The PDK used here is IHP SG13G2 with a modified .lib file: the timing, capacitance and power values were changed, while the .lef, .gds and wire RC files are unchanged. All results below are for the modified .lib, and differ from what the original PDK gives.

--- src/rtl/btn_evt_pkg.sv ---
// Shared state encodings and constants for the button event arbiter.
package btn_evt_pkg;

  typedef enum logic [1:0] {
    F_IDLE  = 2'd0,
    F_COUNT = 2'd1,
    F_HELD  = 2'd2
  } filt_state_e;

  typedef enum logic {
    A_IDLE  = 1'b0,
    A_OFFER = 1'b1
  } arb_state_e;

  localparam logic [7:0] DROP_MAX = 8'd255;

endpackage

--- src/rtl/btn_hold_filter.sv ---
// Hold filter for one button: emits a single-cycle pulse once the button has
// been sampled high HOLD_CYC times in a row, then waits for release.
module btn_hold_filter
  import btn_evt_pkg::*;
#(
  parameter int HOLD_CYC = 3
) (
  input  logic clk,
  input  logic rst,
  input  logic btn,
  output logic pulse
);

  localparam int CNT_W = (HOLD_CYC < 2) ? 1 : $clog2(HOLD_CYC);
  localparam logic [CNT_W-1:0] CNT_LAST = CNT_W'(HOLD_CYC - 1);

  filt_state_e      state_q, state_d;
  logic [CNT_W-1:0] cnt_q, cnt_d;
  logic             pulse_q, pulse_d;

  always_comb begin
    state_d = state_q;
    cnt_d   = cnt_q;
    pulse_d = 1'b0;
    case (state_q)
      F_IDLE: begin
        if (btn) begin
          if (HOLD_CYC == 1) begin
            pulse_d = 1'b1;
            state_d = F_HELD;
          end else begin
            cnt_d   = CNT_W'(1);
            state_d = F_COUNT;
          end
        end
      end
      F_COUNT: begin
        if (!btn) begin
          state_d = F_IDLE;
          cnt_d   = '0;
        end else if (cnt_q == CNT_LAST) begin
          pulse_d = 1'b1;
          state_d = F_HELD;
          cnt_d   = '0;
        end else begin
          cnt_d = cnt_q + CNT_W'(1);
        end
      end
      F_HELD: begin
        if (!btn) state_d = F_IDLE;
      end
      default: state_d = F_IDLE;
    endcase
  end

  always_ff @(posedge clk) begin
    if (rst) begin
      state_q <= F_IDLE;
      cnt_q   <= '0;
      pulse_q <= 1'b0;
    end else begin
      state_q <= state_d;
      cnt_q   <= cnt_d;
      pulse_q <= pulse_d;
    end
  end

  assign pulse = pulse_q;

endmodule

--- src/rtl/btn_event_arbiter.sv ---
// Filters N_BTN buttons, latches accepted presses as sticky requests and
// serialises them round-robin onto a valid/ready event port.
module btn_event_arbiter
  import btn_evt_pkg::*;
#(
  parameter int N_BTN    = 4,
  parameter int HOLD_CYC = 3,
  parameter int ID_W     = 2
) (
  input  logic             clk,
  input  logic             rst,
  input  logic [N_BTN-1:0] btn,
  output logic             evt_valid,
  input  logic             evt_ready,
  output logic [ID_W-1:0]  evt_id,
  output logic [N_BTN-1:0] pending,
  output logic [7:0]       drop_cnt
);

  logic [N_BTN-1:0] pulse;

  generate
    for (genvar gi = 0; gi < N_BTN; gi++) begin : g_filt
      btn_hold_filter #(.HOLD_CYC(HOLD_CYC)) u_filt (
        .clk   (clk),
        .rst   (rst),
        .btn   (btn[gi]),
        .pulse (pulse[gi])
      );
    end
  endgenerate

  arb_state_e       arb_q, arb_d;
  logic             valid_q, valid_d;
  logic [ID_W-1:0]  id_q, id_d;
  logic [ID_W-1:0]  ptr_q, ptr_d;
  logic [N_BTN-1:0] pending_q, pending_d;
  logic [7:0]       drop_q, drop_d;

  logic             hs;
  logic [N_BTN-1:0] clr;
  logic [N_BTN-1:0] lost;
  logic             found;
  logic [ID_W-1:0]  sel;
  int               idx;

  // A pulse landing on the clear edge of the same button wins: the new press is kept.
  always_comb begin
    hs = (arb_q == A_OFFER) && evt_ready;
    clr = '0;
    if (hs) clr[id_q] = 1'b1;
    lost      = pulse & pending_q & ~clr;
    pending_d = (pending_q & ~clr) | pulse;
    drop_d    = drop_q;
    if ((|lost) && (drop_q != DROP_MAX)) drop_d = drop_q + 8'd1;
  end

  always_comb begin
    found = 1'b0;
    sel   = '0;
    idx   = 0;
    for (int k = 0; k < N_BTN; k++) begin
      idx = int'(ptr_q) + k;
      if (idx >= N_BTN) idx = idx - N_BTN;
      if (!found && pending_q[idx]) begin
        found = 1'b1;
        sel   = ID_W'(idx);
      end
    end
  end

  always_comb begin
    arb_d   = arb_q;
    valid_d = valid_q;
    id_d    = id_q;
    ptr_d   = ptr_q;
    case (arb_q)
      A_IDLE: begin
        if (found) begin
          id_d    = sel;
          valid_d = 1'b1;
          arb_d   = A_OFFER;
        end
      end
      A_OFFER: begin
        if (evt_ready) begin
          valid_d = 1'b0;
          arb_d   = A_IDLE;
          ptr_d   = (id_q == ID_W'(N_BTN - 1)) ? '0 : id_q + ID_W'(1);
        end
      end
      default: arb_d = A_IDLE;
    endcase
  end

  always_ff @(posedge clk) begin
    if (rst) begin
      arb_q     <= A_IDLE;
      valid_q   <= 1'b0;
      id_q      <= '0;
      ptr_q     <= '0;
      pending_q <= '0;
      drop_q    <= '0;
    end else begin
      arb_q     <= arb_d;
      valid_q   <= valid_d;
      id_q      <= id_d;
      ptr_q     <= ptr_d;
      pending_q <= pending_d;
      drop_q    <= drop_d;
    end
  end

  assign evt_valid = valid_q;
  assign evt_id    = id_q;
  assign pending   = pending_q;
  assign drop_cnt  = drop_q;

endmodule
--- config.mk ---
export PLATFORM = ihp-sg13g2
export DESIGN_NAME = btn_event_arbiter
export DESIGN_NICKNAME = d
export VERILOG_FILES = /design/src/rtl/btn_evt_pkg.sv /design/src/rtl/btn_hold_filter.sv /design/src/rtl/btn_event_arbiter.sv
export SDC_FILE = /design/constraint.sdc
export NUM_CORES = 1
export LEC_CHECK = 0
export BUFFER_PORTS_ARGS = -buffer_cell sg13g2_buf_2
export CAP_MARGIN = 20
export CELL_PAD_IN_SITES_DETAIL_PLACEMENT = 1
export CELL_PAD_IN_SITES_GLOBAL_PLACEMENT = 1
export CORE_UTILIZATION = 42
export CTS_CLUSTER_SIZE = 7
export DETAILED_ROUTE_END_ITERATION = 12
export LIB_FILES = /design/modified/sg13g2_stdcell_typ_1p20V_25C.lib
export MAX_ROUTING_LAYER = Metal4
export PLACE_DENSITY = 0.72
export SYNTH_ARGS = -nofsm -noshare
export SYNTH_HDL_FRONTEND = slang
export SYNTH_SLANG_ARGS = --single-unit
--- constraint.sdc ---
create_clock -name clk -period 2.2 [get_ports clk]
set_clock_uncertainty 0.15 [all_clocks]
set_input_delay 0.22 -clock clk [delete_from_list [all_inputs] [get_ports clk]]
set_output_delay 0.22 -clock clk [all_outputs]
set_load 0.01 [all_outputs]
--- ihp-sg13g2_excerpts/config.mk ---
# From ihp-sg13g2/config.mk (excerpt)
# The design's config.mk overrides what is set with ?=.
export DONT_USE_CELLS += \
sg13g2_lgcp_1 \
sg13g2_sighold \
sg13g2_slgcp_1 \
sg13g2_dfrbp_2
export MIN_ROUTING_LAYER    ?= Metal2
export MAX_ROUTING_LAYER    ?= Metal5
--- ihp-sg13g2_excerpts/tech.lef ---
# From ihp-sg13g2/lef/sg13g2_tech.lef (excerpt)
LAYER Metal2
  TYPE ROUTING ;
  DIRECTION VERTICAL ;
  PITCH 0.48 ;
  WIDTH 0.20 ;
END Metal2
LAYER Metal3
  TYPE ROUTING ;
  DIRECTION HORIZONTAL ;
  PITCH 0.42 ;
  WIDTH 0.20 ;
END Metal3
LAYER Metal4
  TYPE ROUTING ;
  DIRECTION VERTICAL ;
  PITCH 0.48 ;
  WIDTH 0.20 ;
END Metal4
LAYER Metal5
  TYPE ROUTING ;
  DIRECTION HORIZONTAL ;
  PITCH 0.42 ;
  WIDTH 0.20 ;
END Metal5
# From ihp-sg13g2/lef/sg13g2_stdcell.lef (excerpt)
SITE CoreSite
  CLASS CORE ;
  SIZE 0.48 BY 3.78 ;
END CoreSite
--- ihp-sg13g2_excerpts/setRC.tcl ---
# From ihp-sg13g2/setRC.tcl (excerpt)
# kohm/um and pF/um, for estimates until the routed wires are extracted.
set_layer_rc -layer Metal2 -resistance 2.53519E-03 -capacitance 1.69121E-04
set_layer_rc -layer Metal3 -resistance 1.54329E-03 -capacitance 1.82832E-04
set_layer_rc -layer Metal4 -resistance 6.31424E-04 -capacitance 1.66454E-04
set_layer_rc -layer Metal5 -resistance 6.84051E-04 -capacitance 8.57431E-05
set_wire_rc -signal -resistance 2.07259E-03 -capacitance 1.73072E-04
set_wire_rc -clock -resistance 2.48603E-03 -capacitance 1.44812E-04
--- ihp-sg13g2_excerpts/modified/cells.lib ---
/* Modified .lib (not the original IHP SG13G2 values) */
/* Excerpt of the modified library that the flow read. Cells: for some kinds of gate, the type with
   the most total area after synthesis of the first run. It also covers part of the worst setup path
   after layout of the first run. Delay tables are given for some arcs of that path, cut to the rows
   and columns near its slews and loads. The other tables are samples, cut to their first index
   points. Other cells, attributes and tables are omitted. */
/* /design/modified/sg13g2_stdcell_typ_1p20V_25C.lib (modified) */
library (sg13g2_stdcell_typ_1p20V_25C) {
  delay_model : table_lookup;
  capacitive_load_unit (1,pf);
  leakage_power_unit : "1pW";
  time_unit : "1ns";
  voltage_unit : "1V";
  nom_voltage : 1.2;
  power_lut_template (POWER_7x7ds1) {
    variable_1 : input_transition_time;
    variable_2 : total_output_net_capacitance;
  }
  lu_table_template (TIMING_DELAY_7x7ds1) {
    variable_1 : input_net_transition;
    variable_2 : total_output_net_capacitance;
  }
  power_lut_template (passive_POWER_7x1ds1) {
    variable_1 : input_transition_time;
  }
  cell (sg13g2_a21oi_1) {
    area : 9.072;
    cell_leakage_power : 85.8578;
    pin (Y) {
      direction : "output";
      function : "!((A1*A2)+B1)";
      max_capacitance : 0.3;
      timing () {
        related_pin : "A1";
        timing_sense : negative_unate;
        timing_type : combinational;
        cell_rise (TIMING_DELAY_7x7ds1) {
          index_1 ("0.0186, 0.0966");
          index_2 ("0.001, 0.0234, 0.039");
          values ( \
            "0.0516012, 0.196573, 0.29561", \
            "0.0799126, 0.232278, 0.331781" \
          );
        }
      }
      internal_power () {
        related_pin : "B1";
        rise_power (POWER_7x7ds1) {
          index_1 ("0.0186, 0.0966");
          index_2 ("0.001, 0.0234, 0.039");
          values ( \
            "0.00207249, 0.002486, 0.00244785", \
            "0.00201756, 0.00225601, 0.0023004" \
          );
        }
      }
    }
    pin (A1) {
      direction : "input";
      capacitance : 0.00358656;
    }
    pin (A2) {
      direction : "input";
      capacitance : 0.00362889;
    }
    pin (B1) {
      direction : "input";
      capacitance : 0.00342517;
    }
  }
  cell (sg13g2_and3_1) {
    area : 12.7008;
    cell_leakage_power : 89.4638;
    pin (X) {
      direction : "output";
      function : "(A*B*C)";
      max_capacitance : 0.3;
    }
    pin (A) {
      direction : "input";
      capacitance : 0.00210465;
    }
    pin (B) {
      direction : "input";
      capacitance : 0.00208696;
    }
    pin (C) {
      direction : "input";
      capacitance : 0.00209366;
    }
  }
  cell (sg13g2_and4_2) {
    area : 16.3296;
    pin (X) {
      direction : "output";
      function : "(A*B*C*D)";
      max_capacitance : 0.6;
      timing () {
        related_pin : "C";
        timing_sense : positive_unate;
        timing_type : combinational;
        cell_rise (TIMING_DELAY_7x7ds1) {
          index_1 ("0.0186, 0.0966");
          index_2 ("0.001, 0.0468, 0.078");
          values ( \
            "0.251076, 0.402099, 0.475093", \
            "0.295448, 0.447585, 0.520936" \
          );
        }
      }
    }
    pin (A) {
      direction : "input";
      capacitance : 0.00197015;
    }
    pin (B) {
      direction : "input";
      capacitance : 0.00206884;
    }
    pin (C) {
      direction : "input";
      capacitance : 0.00206702;
    }
    pin (D) {
      direction : "input";
      capacitance : 0.00207259;
    }
  }
  cell (sg13g2_buf_1) {
    area : 7.2576;
    pin (X) {
      direction : "output";
      function : "A";
      max_capacitance : 0.3;
      timing () {
        related_pin : "A";
        timing_sense : positive_unate;
        timing_type : combinational;
        cell_rise (TIMING_DELAY_7x7ds1) {
          index_1 ("0.0186, 0.0966, 0.174");
          index_2 ("0.001, 0.0234, 0.039, 0.0648");
          values ( \
            "0.0521859, 0.121081, 0.166836, 0.24236", \
            "0.087123, 0.156689, 0.202519, 0.277925", \
            "0.108977, 0.179318, 0.22506, 0.300593" \
          );
        }
      }
    }
    pin (A) {
      direction : "input";
      capacitance : 0.00237656;
    }
  }
  cell (sg13g2_buf_8) {
    area : 23.5872;
    cell_leakage_power : 741.178;
    pin (X) {
      direction : "output";
      function : "A";
      max_capacitance : 2.4;
    }
    pin (A) {
      direction : "input";
      capacitance : 0.00899407;
    }
  }
  cell (sg13g2_dfrbpq_1) {
    area : 48.9888;
    cell_leakage_power : 311.415;
    pin (Q) {
      direction : "output";
      function : "IQ";
      max_capacitance : 0.3;
      timing () {
        related_pin : "CLK";
        timing_sense : non_unate;
        timing_type : rising_edge;
        cell_rise (TIMING_DELAY_7x7ds1) {
          index_1 ("0.0186, 0.0966");
          index_2 ("0.001, 0.0234, 0.039");
          values ( \
            "0.184448, 0.261436, 0.312549", \
            "0.228782, 0.306448, 0.357698" \
          );
        }
      }
    }
    pin (CLK) {
      direction : "input";
      capacitance : 0.00312974;
      internal_power () {
        rise_power (passive_POWER_7x1ds1) {
          index_1 ("0.0186, 0.0966, 0.174");
          values ( \
            "0.00983165, 0.00948784, 0.00951134" \
          );
        }
      }
    }
    pin (D) {
      direction : "input";
      capacitance : 0.00160417;
    }
    pin (RESET_B) {
      direction : "input";
      capacitance : 0.00574793;
    }
    ff (IQ,IQN) {
      clear : "RESET_B'";
      clocked_on : "CLK";
      next_state : "D";
    }
  }
  cell (sg13g2_inv_1) {
    area : 5.4432;
    cell_leakage_power : 38.432;
    pin (Y) {
      direction : "output";
      function : "!(A)";
      max_capacitance : 0.3;
      timing () {
        related_pin : "A";
        timing_sense : negative_unate;
        timing_type : combinational;
        cell_rise (TIMING_DELAY_7x7ds1) {
          index_1 ("0.0186, 0.0966");
          index_2 ("0.001, 0.0234, 0.039");
          values ( \
            "0.0242663, 0.100178, 0.151202", \
            "0.0470034, 0.150307, 0.203364" \
          );
        }
      }
    }
    pin (A) {
      direction : "input";
      capacitance : 0.00237998;
    }
  }
  cell (sg13g2_mux2_1) {
    area : 18.144;
    cell_leakage_power : 251.266;
    pin (X) {
      direction : "output";
      function : "(!S*A0)+(S*A1)";
      max_capacitance : 0.3;
      timing () {
        related_pin : "A0";
        timing_sense : positive_unate;
        timing_type : combinational;
        cell_rise (TIMING_DELAY_7x7ds1) {
          index_1 ("0.0186, 0.0966, 0.174");
          index_2 ("0.001, 0.0234, 0.039");
          values ( \
            "0.0824283, 0.156109, 0.202423", \
            "0.119481, 0.193509, 0.239924", \
            "0.144695, 0.219655, 0.266219" \
          );
        }
      }
    }
    pin (A0) {
      direction : "input";
      capacitance : 0.00239127;
    }
    pin (A1) {
      direction : "input";
      capacitance : 0.00248076;
    }
    pin (S) {
      direction : "input";
      capacitance : 0.00434327;
    }
  }
  cell (sg13g2_nand3b_1) {
    area : 12.7008;
    pin (Y) {
      direction : "output";
      function : "!(!A_N*B*C)";
      max_capacitance : 0.3;
      timing () {
        related_pin : "C";
        timing_sense : negative_unate;
        timing_type : combinational;
        cell_fall (TIMING_DELAY_7x7ds1) {
          index_1 ("0.0186, 0.0966, 0.174");
          index_2 ("0.001, 0.0234");
          values ( \
            "0.0650535, 0.212016", \
            "0.0920394, 0.245107", \
            "0.110084, 0.27327" \
          );
        }
      }
    }
    pin (A_N) {
      direction : "input";
      capacitance : 0.00217811;
    }
    pin (B) {
      direction : "input";
      capacitance : 0.00291363;
    }
    pin (C) {
      direction : "input";
      capacitance : 0.00293004;
    }
  }
  cell (sg13g2_nand4_1) {
    area : 10.8864;
    cell_leakage_power : 52.1959;
    pin (Y) {
      direction : "output";
      function : "!(A*B*C*D)";
      max_capacitance : 0.3;
    }
    pin (A) {
      direction : "input";
      capacitance : 0.00281361;
    }
    pin (B) {
      direction : "input";
      capacitance : 0.00295013;
    }
    pin (C) {
      direction : "input";
      capacitance : 0.00296849;
    }
    pin (D) {
      direction : "input";
      capacitance : 0.00293935;
    }
  }
  cell (sg13g2_nor2_1) {
    area : 7.2576;
    cell_leakage_power : 49.7541;
    pin (Y) {
      direction : "output";
      function : "!(A+B)";
      max_capacitance : 0.3;
    }
    pin (A) {
      direction : "input";
      capacitance : 0.00301027;
    }
    pin (B) {
      direction : "input";
      capacitance : 0.00288987;
    }
  }
  cell (sg13g2_nor4_2) {
    area : 21.7728;
    pin (Y) {
      direction : "output";
      function : "!(A+B+C+D)";
      max_capacitance : 0.6;
      timing () {
        related_pin : "B";
        timing_sense : negative_unate;
        timing_type : combinational;
        cell_rise (TIMING_DELAY_7x7ds1) {
          index_1 ("0.0186, 0.0966");
          index_2 ("0.001, 0.0468");
          values ( \
            "0.131938, 0.472699", \
            "0.163397, 0.505806" \
          );
        }
      }
    }
    pin (A) {
      direction : "input";
      capacitance : 0.00570129;
    }
    pin (B) {
      direction : "input";
      capacitance : 0.00565999;
    }
    pin (C) {
      direction : "input";
      capacitance : 0.00561534;
    }
    pin (D) {
      direction : "input";
      capacitance : 0.00547863;
    }
  }
  cell (sg13g2_o21ai_1) {
    area : 9.072;
    cell_leakage_power : 96.2464;
    pin (Y) {
      direction : "output";
      function : "!((A1+A2)*B1)";
      max_capacitance : 0.3;
      timing () {
        related_pin : "A2";
        timing_sense : negative_unate;
        timing_type : combinational;
        cell_rise (TIMING_DELAY_7x7ds1) {
          index_1 ("0.0186, 0.0966, 0.174, 0.3294");
          index_2 ("0.001, 0.0234");
          values ( \
            "0.0532203, 0.196891", \
            "0.0799866, 0.229313", \
            "0.0987732, 0.260983", \
            "0.125877, 0.319858" \
          );
        }
      }
      internal_power () {
        related_pin : "B1";
        rise_power (POWER_7x7ds1) {
          index_1 ("0.0186, 0.0966");
          index_2 ("0.001, 0.0234");
          values ( \
            "0.00131187, 0.00170969", \
            "0.00119306, 0.00152686" \
          );
        }
      }
    }
    pin (A1) {
      direction : "input";
      capacitance : 0.00377614;
    }
    pin (A2) {
      direction : "input";
      capacitance : 0.00374147;
    }
    pin (B1) {
      direction : "input";
      capacitance : 0.00359479;
    }
  }
  cell (sg13g2_or3_1) {
    area : 12.7008;
    cell_leakage_power : 76.8115;
    pin (X) {
      direction : "output";
      function : "(A+B+C)";
      max_capacitance : 0.3;
      timing () {
        related_pin : "A";
        timing_sense : positive_unate;
        timing_type : combinational;
        cell_rise (TIMING_DELAY_7x7ds1) {
          index_1 ("0.0186, 0.0966, 0.174");
          index_2 ("0.001, 0.0234");
          values ( \
            "0.08586, 0.175822", \
            "0.140238, 0.230724", \
            "0.177208, 0.269147" \
          );
        }
      }
    }
    pin (A) {
      direction : "input";
      capacitance : 0.00300931;
    }
    pin (B) {
      direction : "input";
      capacitance : 0.00293205;
    }
    pin (C) {
      direction : "input";
      capacitance : 0.00278757;
    }
  }
  cell (sg13g2_tiehi) {
    area : 7.2576;
    cell_leakage_power : 57.4854;
    pin (L_HI) {
      direction : "output";
      function : "1";
    }
  }
  cell (sg13g2_xor2_1) {
    area : 14.5152;
    cell_leakage_power : 114.587;
    pin (X) {
      direction : "output";
      function : "(A^B)";
      max_capacitance : 0.3;
      timing () {
        related_pin : "A";
        timing_sense : non_unate;
        timing_type : combinational;
        cell_rise (TIMING_DELAY_7x7ds1) {
          index_1 ("0.0186, 0.0966");
          index_2 ("0.001, 0.0234, 0.039");
          values ( \
            "0.0734077, 0.238334, 0.351291", \
            "0.109175, 0.279709, 0.393034" \
          );
        }
      }
    }
    pin (A) {
      direction : "input";
      capacitance : 0.00505584;
    }
    pin (B) {
      direction : "input";
      capacitance : 0.00451934;
    }
  }
}
The following results are with the modified .lib, not the original.
# After elaboration in Yosys (flattened, before gate mapping)
# Cells that the tools add are included.
# totals
register_bits	38
inputBits	7
output_inout_bits	15
elab_cells	186
# op_classes
n_addsub	13
n_lt_le_gt_ge	10
eq_ne	28
mux	70
bitwise_logic	14
n_reduce_logical	33
# op_table
cell	n
$lt A32 B4 Y1 const B	4
$mux W32	4
$mux W2	29
$pmux W2 S3	4
$mux W1	21
$ne A2 B2 Y1 const B	10
$eq A2 B2 Y1 const B	9
$pmux W2 S2	4
$reduce_and A2 Y1	7
$and A4 B4 Y4	3
$ne A3 B2 Y1 const B	4
$reduce_and A3 Y1	4
$reduce_or A3 Y1	4
$sub A3 B3 Y4 const B	3
$add A2 B1 Y2 const B	5
$ge A3 B3 Y1 const B	3
$not A1 Y1	9
$add A8 B1 Y8 const B	1
$bmux W1 S2	4
$eq A2 B1 Y1 const B	4
$logic_not A2 Y1	4
$ne A8 B8 Y1 const B	1
$reduce_bool A2 Y1	4
$add A2 B2 Y3 const B	2
other kinds (13)	21

# Depth between registers and ports, before layout
# Gate-level depths: netlist of the first run.
# depth
ltp_word	17
depth_mapped	7

# Hierarchy
# From an unflattened synthesis of the first run, not the netlist that was laid out.
# hier_totals
cells_unflattened	211
area_unflattened_um2	3550.8
# modules_own_cells
module	n_inst	cells_per_inst	area_per_inst_um2	seq_area_each_um2
btn_event_arbiter	1	117	1850.7	881.8
btn_hold_filter at g_filt[0].u_filt ...	3	23	422.8	244.9
btn_hold_filter at g_filt[3].u_filt	1	25	431.8	244.9

# Least setup slack after synthesis of the first run
# Ideal clock, no wire load.
# synth_path
path_type	register to register
startpoint	reg id_q[0], in the netlist evt_id[0]
endpoint	reg drop_q[5], in the netlist drop_cnt[5]
t_arrival_ps	1182
required_time_ps	1882
setup_slack_ps	700
stages_incl_launch_ff	7
path_buffers	1
cell_sequence	dfrbpq_1 > nand3b_1 > o21ai_1 > and4_2 > buf_8 > nor3_2 > nor4_2
# synth_between
elab_chain_len	9
word_cells_on_any_way	10
# synth_lines
element	line_no	text
start, declared	btn_event_arbiter.sv:35	logic [ID_W-1:0] id_q, id_d;
start signal, assigned	btn_event_arbiter.sv:107	id_q <= id_d;
$lt A2 B3 Y1 (not written as such) / $ge A2 B1 Y1 (equally long branches)	btn_event_arbiter.sv:51	if (hs) clr[id_q] = 1'b1;
$logic_and A1 B1 Y1 (not written as such)	btn_event_arbiter.sv:51	
$mux W1 (not written as such)	btn_event_arbiter.sv:51	
$demux W1 S2 *	btn_event_arbiter.sv:51	
$mux W4 *	btn_event_arbiter.sv:51	
$not A4 Y4 *	btn_event_arbiter.sv:52	lost = pulse & pending_q & ~clr;
$and A4 B4 Y4 *	btn_event_arbiter.sv:52	
$reduce_or A4 Y1 *	btn_event_arbiter.sv:55	if ((|lost) && (drop_q != DROP_MAX)) drop_d = drop_q + 8'd1;
$logic_and A1 B1 Y1 *	btn_event_arbiter.sv:55	
end signal, assigned	btn_event_arbiter.sv:110	drop_q <= drop_d;
end, declared	btn_event_arbiter.sv:38	logic [7:0] drop_q, drop_d;
# Mark *: on every way between the ends. The rest lies on a longest branch, timed or not.
# A chain may end at the register's enable or synchronous reset.

# Worst setup path after layout of the first run
# layout_path
startpoint	reg arb_q
endpoint	reg drop_q[5], in the netlist drop_cnt[5]
# layout_between
elab_chain_len	6
# layout_lines
element	line_no	text
start, declared	btn_event_arbiter.sv:33	arb_state_e arb_q, arb_d;
start signal, assigned	btn_event_arbiter.sv:105	arb_q <= arb_d;
$logic_and A1 B1 Y1	btn_event_arbiter.sv:49	hs = (arb_q == A_OFFER) && evt_ready;
$mux W4	btn_event_arbiter.sv:51	
$not A4 Y4	btn_event_arbiter.sv:52	
$and A4 B4 Y4	btn_event_arbiter.sv:52	
$reduce_or A4 Y1	btn_event_arbiter.sv:55	
$logic_and A1 B1 Y1	btn_event_arbiter.sv:55	
# Every way passes these cells.

# The excerpt's cells in the synthesized netlist of the first run
# synth_cells_by_type
lib_cell	n	total_area_um2
dfrbpq_1	38	1861.6
o21ai_1	27	244.9
a21oi_1	18	163.3
nor2_1	19	137.9
inv_1	17	92.5
nand4_1	8	87.1
and3_1	6	76.2
or3_1	4	50.8
buf_8	2	47.2
nand3b_1	3	38.1
mux2_1	2	36.3
buf_1	4	29.0
nor4_2	1	21.8
and4_2	1	16.3
xor2_1	1	14.5
tiehi	1	7.3
other types (14)	57	544.2
total	209	3469.1

# Slew, load and delay along the final worst setup path of the first run
# With extracted wires. A load is pins plus wire; the timer also models wire resistance, so a delay can differ from the table's value at that load.
# layout_launch
path_type	register to register
launch_clock_arrival_ns	0.2346
# layout_path_arcs
lib_cell	arc	edges	input_wire_delay_ns	in_slew_ns	load_pF	cell_delay_ns	t_out_ns
dfrbpq_1	CLK to Q	rise to rise	0.0000	0.0445	0.0104	0.2315	0.4662
buf_1	A to X	rise to rise	0.0001	0.0608	0.0287	0.1557	0.6220
nand3b_1	C to Y	rise to fall	0.0003	0.1291	0.0130	0.1842	0.8064
o21ai_1	A2 to Y	fall to rise	0.0001	0.1452	0.0036	0.1102	0.9167
and4_2	C to X	rise to rise	0.0000	0.0818	0.0218	0.3558	1.2726
buf_1	A to X	rise to rise	0.0002	0.1175	0.0402	0.2119	1.4846
nor3_2	A to Y	rise to fall	0.0006	0.1777	0.0072	0.1083	1.5936
nor4_2	B to Y	fall to rise	0.0000	0.0690	0.0047	0.1798	1.7734
# layout_path_end
t_arrival_ns	1.7734
required_time_ns	2.1113
setup_slack_ns	0.3379

The following results are with the modified .lib, not the original.
==> impl_metrics.toml, run 1 <==
[detailed_routing]
drc = 0
first_iter_violations = 89
routedWlPerCell_um = 20.5
drt-metal2-wl_um = 3320
routed-wl-metal3_um = 2390
vias = 1589
first_pass_iters = 4
detail-route-antenna-nets = 0
drt-total-wl_um = 5760
wl_metal4_um = 50
avgViaCountPerCell = 5.65

[timing]
setup_viol = 0
fin_crit_ns = 1.86
fin_hold_ws_ns = 0.0189
drv_fanout = 0
min_period_over_period = 0.846
setup_tns_ns = 0
rsz0062_at_grt = "false"
slew_headroom = 0.891
worstMarginPinSlew_ns = 0.273
hold_violations = 0
clock.fmax_mhz = 537
drv_slew = 0

[floorplanning]
taps = 0
chipHeight_um = 126
initial_core_util = 0.442
ioPinCount = 22
coreArea_um2 = 7850
dieArea_um2 = 15800
dieWidth_um = 126
rows = 23

[place]
post-place-cells = 270
io_buffers = 21
dpl_cell_area_um2 = 3920
place.gp.congestion = 0.552
dpl.hpwl_um = 4420

[global_route]
grt_max_degree = 9
track_usage = 0.0765
overflow = 0
antenna_found_initial = 0
grt_pass1_vias = 1718
grt_pass1_wl_um = 9840

[cells_and_area]
finalNonFillerCells = 281
nets = 288
drive_gt1_frac = 0.128
final_area_um2 = 4070
final_cell_mix = "dfrbpq_1 (38), tiehi (38), o21ai_1 (27)"
area_delta_synth_final_pct = 17.2
filler_cell_count = 555
antennaDiodeCount = 0

[worst_setup_path]
cp_max_fo = 8
rrSetupSlack_ns = 0.34
crit_required_ns = 2.11
worstSetupPathType = "register to register"
worst_setup_path_end_kind = "register"
cp-start-kind = "register"
cp.arrival_ns = 1.77

[clocking]
root_buffer = "buf_4"
clock-sinks = 38
clk_latency_ns = 0.24
post_cts_resized = 0
clock_path_buffers = 2
cts_setup_buffers = 0
cts_tree = "done"
clkTransAtPathRegs_ns = 0.05
htreeDepth = 3
postCtsHoldBufs = 0
cts_buffers = 9

[power]
p_per_area_nw_per_um2 = 297
finalPower_mw = 1.21
leakage_nw = 209
peakVddDrop_mv = 2.79

[min_path]
hold_path_class = "input port to register"

[yosys]
syn_area_um2 = 3470
ys_seq_area_frac = 0.537
syn_avg_cell_area_um2 = 16.6
netlist_instances = 209
ys_ff_latch = 38
synth_cell_types = 30
ys_warn_count = 1

[run_status]
outcome = "completed"

[job]
cap_violations = 0
[path summary, 6_finish.rpt]
kind,startpoint,endpoint,depth (start not counted)
setup / recovery,arb_q$_SDFF_PP0_,drop_cnt[5]$_SDFFE_PP0P_,7
hold / removal,rst,g_filt[2].u_filt.pulse$_SDFF_PP0_,2
setup reg to reg,arb_q$_SDFF_PP0_,drop_cnt[5]$_SDFFE_PP0P_,7
hold reg to reg,g_filt[3].u_filt.pulse$_SDFF_PP0_,pending[3]$_SDFF_PP0_,2
[report_power, final]
| group | total [mW] | internal (mW) | switching (mW) |
|---|---|---|---|
| Combinational | 0.0392 | 0.0111 | 0.0281 |
| Clock | 0.321 | 0.155 | 0.165 |
| Sequential | 0.847 | 0.839 | 0.00756 |
| Total | 1.21 | 1.01 | 0.201 |
[through the flow]
step,utilization,setup WS (ns)
after floorplan,-,0.700
after global placement,0.499,0.424
after detailed placement,0.499,0.371
after CTS,0.518,0.347
after global routing,0.518,0.177
final,0.518,0.338
[logic make-up (layout without fill, tap and decap cells)]
| group | Yosys count | count (layout) | synth area share |
|---|---|---|---|
| flops | 38 | 38 | 0.537 |
| mux | 2 | 2 | 0.0105 |
| other cells | 1 | 38 | 0.00209 |
| buf+inv | 23 | 58 | 0.0486 |
| simple gates | 93 | 93 | 0.258 |
| compound gates | 51 | 51 | 0.140 |
| xor+xnor | 1 | 1 | 0.00418 |
[cells in the mapped netlist]
| cell type | number | share of area |
|---|---|---|
| nand2_1 | 10 | 0.021 |
| and2_1 | 5 | 0.013 |
| o21ai_1 | 27 | 0.071 |
| nor3_1 | 7 | 0.018 |
| nand4_1 | 8 | 0.025 |
| or2_1 | 2 | 0.0052 |
| and4_1 | 1 | 0.0042 |
| nor2_2 | 1 | 0.0031 |
| mux2_1 | 2 | 0.010 |
| and3_1 | 6 | 0.022 |
| buf_1 | 4 | 0.0084 |
| tiehi | 1 | 0.0021 |
| nor2_1 | 19 | 0.040 |
| nand3_1 | 6 | 0.016 |
| nand2b_1 | 4 | 0.010 |
| a221oi_1 | 2 | 0.0084 |
| buf_8 | 2 | 0.014 |
| or3_1 | 4 | 0.015 |
| a21o_1 | 2 | 0.0073 |
| nand3b_1 | 3 | 0.011 |
| a22oi_1 | 2 | 0.0063 |
| inv_1 | 17 | 0.027 |
| a21oi_1 | 18 | 0.047 |
| nor4_2 | 1 | 0.0063 |
| nor4_1 | 5 | 0.016 |
| nor3_2 | 1 | 0.0047 |
| xor2_1 | 1 | 0.0042 |
| dfrbpq_1 | 38 | 0.54 |
| and4_2 | 1 | 0.0047 |
| nor2b_1 | 9 | 0.024 |
[layer usage]
| layer | share of wire | global-route usage | vias up |
|---|---|---|---|
| Metal5 | 0 | - | - |
| Metal2 | 0.58 | 0.146 | 704 |
| Metal4 | 0.0087 | 0.000601 | 0 |
| Metal3 | 0.41 | 0.0814 | 15 |
| Metal1 | - | - | 870 |
[worst max-delay path: stages (launching register included)]
cell and delay (ns):
dfrbpq_1 0.23, buf_1 0.16, nand3b_1 0.18, o21ai_1 0.11, and4_2 0.36, buf_1 0.21
nor3_2 0.11, nor4_2 0.18
[layout make-up]
cell class                      instances  area (um2)  area share
Sequential cell                        38        1860       0.458
Multi-Input combinational cell        147        1430       0.352
Tie cell                               38         276      0.0678
Timing Repair Buffer                   30         256      0.0629
Clock buffer                           11         149      0.0366
Inverter                               17        92.5      0.0228
[state kept, by name, summed over array words and instances, names as in the netlist]
signal                 flops
arb_q                      1
drop_cnt                   8
evt_id                     2
evt_valid                  1
g_filt.u_filt.cnt_q        8
g_filt.u_filt.pulse        4
g_filt.u_filt.state_q      8
pending                    4
ptr_q                      2
Power figures use the tool's default switching activity.
==> run 2: changes to the inputs <==
--- a/config.mk
+++ b/config.mk
@@ -14,7 +14,7 @@
 export DETAILED_ROUTE_END_ITERATION = 12
 export LIB_FILES = /design/modified/sg13g2_stdcell_typ_1p20V_25C.lib
 export MAX_ROUTING_LAYER = Metal4
-export PLACE_DENSITY = 0.72
+export PLACE_DENSITY = 0.75
 export SYNTH_ARGS = -nofsm -noshare
 export SYNTH_HDL_FRONTEND = slang
 export SYNTH_SLANG_ARGS = --single-unit
==> constraint.sdc (replaced) <==
create_clock -name clk -period 1.7 [get_ports clk]
set_clock_uncertainty 0.15 [all_clocks]
set_input_delay 0.17 -clock clk [delete_from_list [all_inputs] [get_ports clk]]
set_output_delay 0.17 -clock clk [all_outputs]
set_load 0.01 [all_outputs]
The following results are with the modified .lib, not the original.
==> impl_metrics.toml, run 2 (synthesis results as in run 1) <==
[run_status]
outcome = "completed"

[cells_and_area]
antennaDiodeCount = 0
filler_cell_count = 563
drive_gt1_frac = 0.133
final_cell_mix = "dfrbpq_1 (38), tiehi (38), o21ai_1 (27)"
multi_input_area_um2 = 1430
nets = 300
area_delta_synth_final_pct = 21.3
register_area_um2 = 1860

[floorplanning]
taps = 0
chipHeight_um = 126
coreArea_um2 = 7850
initial_core_util = 0.442
dieArea_um2 = 15800
dieWidth_um = 126
ioPinCount = 22
rows = 23

[detailed_routing]
first_pass_iters = 4
detail-route-antenna-nets = 0
avgViaCountPerCell = 5.57
routedWlPerCell_um = 20.8
wl_metal4_um = 52
drc = 0
first_iter_violations = 46
routed-wl-metal3_um = 2480
vias = 1631
drt-total-wl_um = 6080
drt-metal2-wl_um = 3550

[clocking]
clock_path_buffers = 2
htreeDepth = 3
clock-sinks = 38
cts_buffers = 9
clkTransAtPathRegs_ns = 0.05
post_cts_resized = 0
cts_tree = "done"
clk_latency_ns = 0.24
root_buffer = "buf_4"

[worst_setup_path]
rr_startpoint = "arb_q$_SDFF_PP0_"
rr_endpoint = "drop_cnt[5]$_SDFFE_PP0P_"
rrSetupSlack_ns = 0.13
cp-start-kind = "register"
reg2regPathDepth = 6
cp.arrival_ns = 1.49
cp_max_fo = 8
worst_setup_path_end_kind = "register"
crit_required_ns = 1.62
critPathLaunch = "arb_q$_SDFF_PP0_"
worstSetupPathType = "register to register"

[global_route]
grt_pass1_wl_um = 10100
antenna_found_initial = 0
grt_pass1_vias = 1774
overflow = 0
grt_max_degree = 9
track_usage = 0.0790

[min_path]
hp-start = "btn[0]"
hold_path_end = "g_filt[0].u_filt.state_q[1]$_SDFFE_PP0P_"
hold_path_class = "input port to register"
holdPathStages = 3

[timing]
setup_viol = 0
worstMarginPinSlew_ns = 0.241
min_period_over_period = 0.926
setup_tns_ns = 0
drv_slew = 0
fin_crit_ns = 1.57
rsz0062_at_grt = "false"
fin_ws_ns = 0.126
clock.fmax_mhz = 635
fin_hold_ws_ns = 0.00915
slew_headroom = 0.904
drv_fanout = 0
hold_violations = 0

[place]
place.gp.congestion = 0.553
io_buffers = 21
dpl.hpwl_um = 4680
dp_slack_ns = 0.0830

[job]
cap_violations = 0

[power]
finalPower_mw = 1.57
leakage_nw = 201
peakVddDrop_mv = 5.90
p_per_area_nw_per_um2 = 373
-- run 2: final cells by class --
class                           instances  share of cell area
Sequential cell                        38               0.442
Timing Repair Buffer                   42              0.0948
Inverter                               17              0.0220
Tie cell                               38              0.0655
Clock buffer                           11              0.0353
Multi-Input combinational cell        147               0.340
-- run 2: critical path, stage by stage, from the launching register on --
cell and delay, ns:
dfrbpq_1 0.29, nand3_1 0.16, o21ai_1 0.10, and4_2 0.36, buf_8 0.12, nor3_2 0.05
nor4_2 0.17
-- run 2: worst max path at each step --
stage                     slack, ns  cells past startpoint                        to
after global routing          0.002                      6  drop_cnt[5]$_SDFFE_PP0P_
after global placement         0.14                      5  drop_cnt[3]$_SDFFE_PP0P_
after floorplan                0.20                      6  drop_cnt[5]$_SDFFE_PP0P_
final                          0.13                      6  drop_cnt[5]$_SDFFE_PP0P_
after detailed placement       0.08                      6  drop_cnt[5]$_SDFFE_PP0P_
after CTS                      0.05                      6  drop_cnt[5]$_SDFFE_PP0P_
-- run 2: through the flow --
| stage | area, um2 | cells | util |
|---|---|---|---|
| floorplan | 3740 | 246 | - |
| global placement | 3960 | 274 | 0.505 |
| detailed placement | 3960 | 274 | 0.505 |
| CTS | 4180 | 289 | 0.533 |
| global route | 4210 | 293 | 0.537 |
| finish | 4210 | 293 | 0.537 |
-- run 2: power breakdown --
group,switching (mW),total (mW),internal [mW]
clock network,0.215,0.416,0.201
registers,0.00996,1.10,1.09
logic,0.0374,0.0567,0.0193
-- run 2: repair_timing --
item                       in CTS  in global routing
setup endpoints to repair       0                  5
hold buffers                    4                  0
hold endpoints to repair        7                  0
setup buffers                   0                  4
-- run 2: layer usage --
metal | track usage | part of all wire
Metal5 | - | 0
Metal4 | 0 | 0.0086
Metal3 | 0.0857 | 0.41
Metal2 | 0.149 | 0.58
==> run 3: changes to the inputs <==
--- a/config.mk
+++ b/config.mk
@@ -13,7 +13,6 @@
 export CTS_CLUSTER_SIZE = 7
 export DETAILED_ROUTE_END_ITERATION = 12
 export LIB_FILES = /design/modified/sg13g2_stdcell_typ_1p20V_25C.lib
-export MAX_ROUTING_LAYER = Metal4
 export PLACE_DENSITY = 0.75
 export SYNTH_ARGS = -nofsm -noshare
 export SYNTH_HDL_FRONTEND = slang
The following results are with the modified .lib, not the original.
==> impl_metrics.toml, run 3 (synthesis results as in run 1) <==
[timing]
fin_ws_ns = 0.133
worstMarginPinSlew_ns = 0.241
clock.fmax_mhz = 638
setup_tns_ns = 0
hold_violations = 0
fin_crit_ns = 1.57
setup_viol = 0
rsz0062_at_grt = "false"
drv_fanout = 0
min_period_over_period = 0.922
slew_headroom = 0.904
drv_slew = 0

[worst_setup_path]
cp-start-kind = "register"
rr_endpoint = "drop_cnt[5]$_SDFFE_PP0P_"
reg2regPathDepth = 6
slowest_delay_ns = 0.34
crit_family = "simple AND/OR/NAND/NOR gates"
path_buf_inv = 1
crit_required_ns = 1.61
worstSetupPathType = "register to register"
rrSetupSlack_ns = 0.13
worst_setup_path_end_kind = "register"
slowest_stage = "and4_2"
crit_chain = "nand4_1 > nand3_1 > and4_2 > buf_8 > nor3_2 > nor4_2"
cp_max_fo = 8
rr_startpoint = "arb_q$_SDFF_PP0_"
cp.arrival_ns = 1.48

[power]
peakVddDrop_mv = 5.88
pwr-share-seq = 0.699
p_sw_mw = 0.261
p_per_area_nw_per_um2 = 372
leakage_nw = 201
p_int_mw = 1.31
p_comb_frac = 0.036
clkPwrFrac = 0.264
swShare = 0.166
finalPower_mw = 1.57

[clocking]
clkTransAtPathRegs_ns = 0.04
cts_tree = "done"
post_cts_resized = 0
clock-sinks = 38
cts_buffers = 9
clock_path_buffers = 2
htreeDepth = 3
clk_latency_ns = 0.24
root_buffer = "buf_4"

[cells_and_area]
finalNonFillerCells = 293
antennaDiodeCount = 0
final_area_um2 = 4210
drive_gt1_frac = 0.133
filler_cell_count = 563
final_cell_mix = "dfrbpq_1 (38), tiehi (38), o21ai_1 (27)"
nets = 300
area_delta_synth_final_pct = 21.3

[place]
place.gp.congestion = 0.449
io_buffers = 21
post-place-cells = 274
dp_slack_ns = 0.0830
dpl.hpwl_um = 4680
dpl_cell_area_um2 = 3960

[detailed_routing]
first_pass_iters = 4
first_iter_violations = 56
routedWlPerCell_um = 20.7
drc = 0
avgViaCountPerCell = 5.56
detail-route-antenna-nets = 0
drt-total-wl_um = 6080
vias = 1628

[floorplanning]
ioPinCount = 22
dieArea_um2 = 15800
initial_core_util = 0.442
dieWidth_um = 126
taps = 0
rows = 23
coreArea_um2 = 7850
chipHeight_um = 126

[global_route]
grt_max_degree = 9
overflow = 0
grt_pass1_wl_um = 10100
grt_pass1_vias = 1755
track_usage = 0.0569
antenna_found_initial = 0

[min_path]
holdPathStages = 3
hp-start = "btn[0]"
hold_path_class = "input port to register"
hold_path_end = "g_filt[0].u_filt.state_q[1]$_SDFFE_PP0P_"

[run_status]
outcome = "completed"

[job]
cap_violations = 0
-- run 3: cell counts in the layout (fill, tap and decap cells not counted) --
No cell type changed its count.
-- run 3: how the worst max path moves through the flow --
stage | cells after the start | to | startpoint | slack [ns]
6_report | 6 | drop_cnt[5]$_SDFFE_PP0P_ | arb_q$_SDFF_PP0_ | 0.13
5_1_grt | 6 | drop_cnt[5]$_SDFFE_PP0P_ | evt_id[0]$_SDFFE_PP0P_ | 0.002
4_1_cts | 6 | drop_cnt[5]$_SDFFE_PP0P_ | evt_id[0]$_SDFFE_PP0P_ | 0.05
3_5_place_dp | 6 | drop_cnt[5]$_SDFFE_PP0P_ | evt_id[0]$_SDFFE_PP0P_ | 0.08
3_3_place_gp | 5 | drop_cnt[3]$_SDFFE_PP0P_ | drop_cnt[2]$_SDFFE_PP0P_ | 0.14
2_1_floorplan | 6 | drop_cnt[5]$_SDFFE_PP0P_ | evt_id[0]$_SDFFE_PP0P_ | 0.20
-- run 3: area by class of cell --
class	instances	area [um2]	share of cell area
flip-flops and latches	38	1860	0.442
multi-input cells	147	1430	0.340
repair buffers	42	399	0.0948
tie cells	38	276	0.0655
clock buffers	11	149	0.0353
inverters	17	92.5	0.0220
-- run 3: routing by layer --
metal | global-route usage | wire [um]
Metal2 | 0.150 | 3550
Metal3 | 0.0854 | 2470
Metal4 | 0 | 62
Metal5 | 0 | 0
-- run 3: timing repair --
item	CTS	global route
endpoints found under the hold margin	7	0
setup buffers	0	4
hold buffers	4	0
endpoints found under the setup margin	0	5
-- run 3: tightest hold or removal path, cell delays in order --
cell and delay, ns:
buf_2 0.07, nand4_1 0.05, nand2b_1 0.06
-- run 3: power by group through the flow --
stage               Combinational, mW  Sequential [mW]  Clock [mW]
finish                         0.0566             1.10       0.415
floorplan                      0.0346             1.11           0
global placement               0.0499             1.11           0
detailed placement             0.0509             1.11           0
CTS                            0.0563             1.10       0.433
global route                   0.0661             1.10       0.467
-- run 3: per-stage QoR --
step / util / hold slack, ns
after global placement: 0.505 / 0.184
after CTS: 0.533 / 0.00144
after global routing: 0.537 / 0.00817
after detailed placement: 0.505 / 0.194
after floorplan: - / 0.150
final: 0.537 / 0.0107
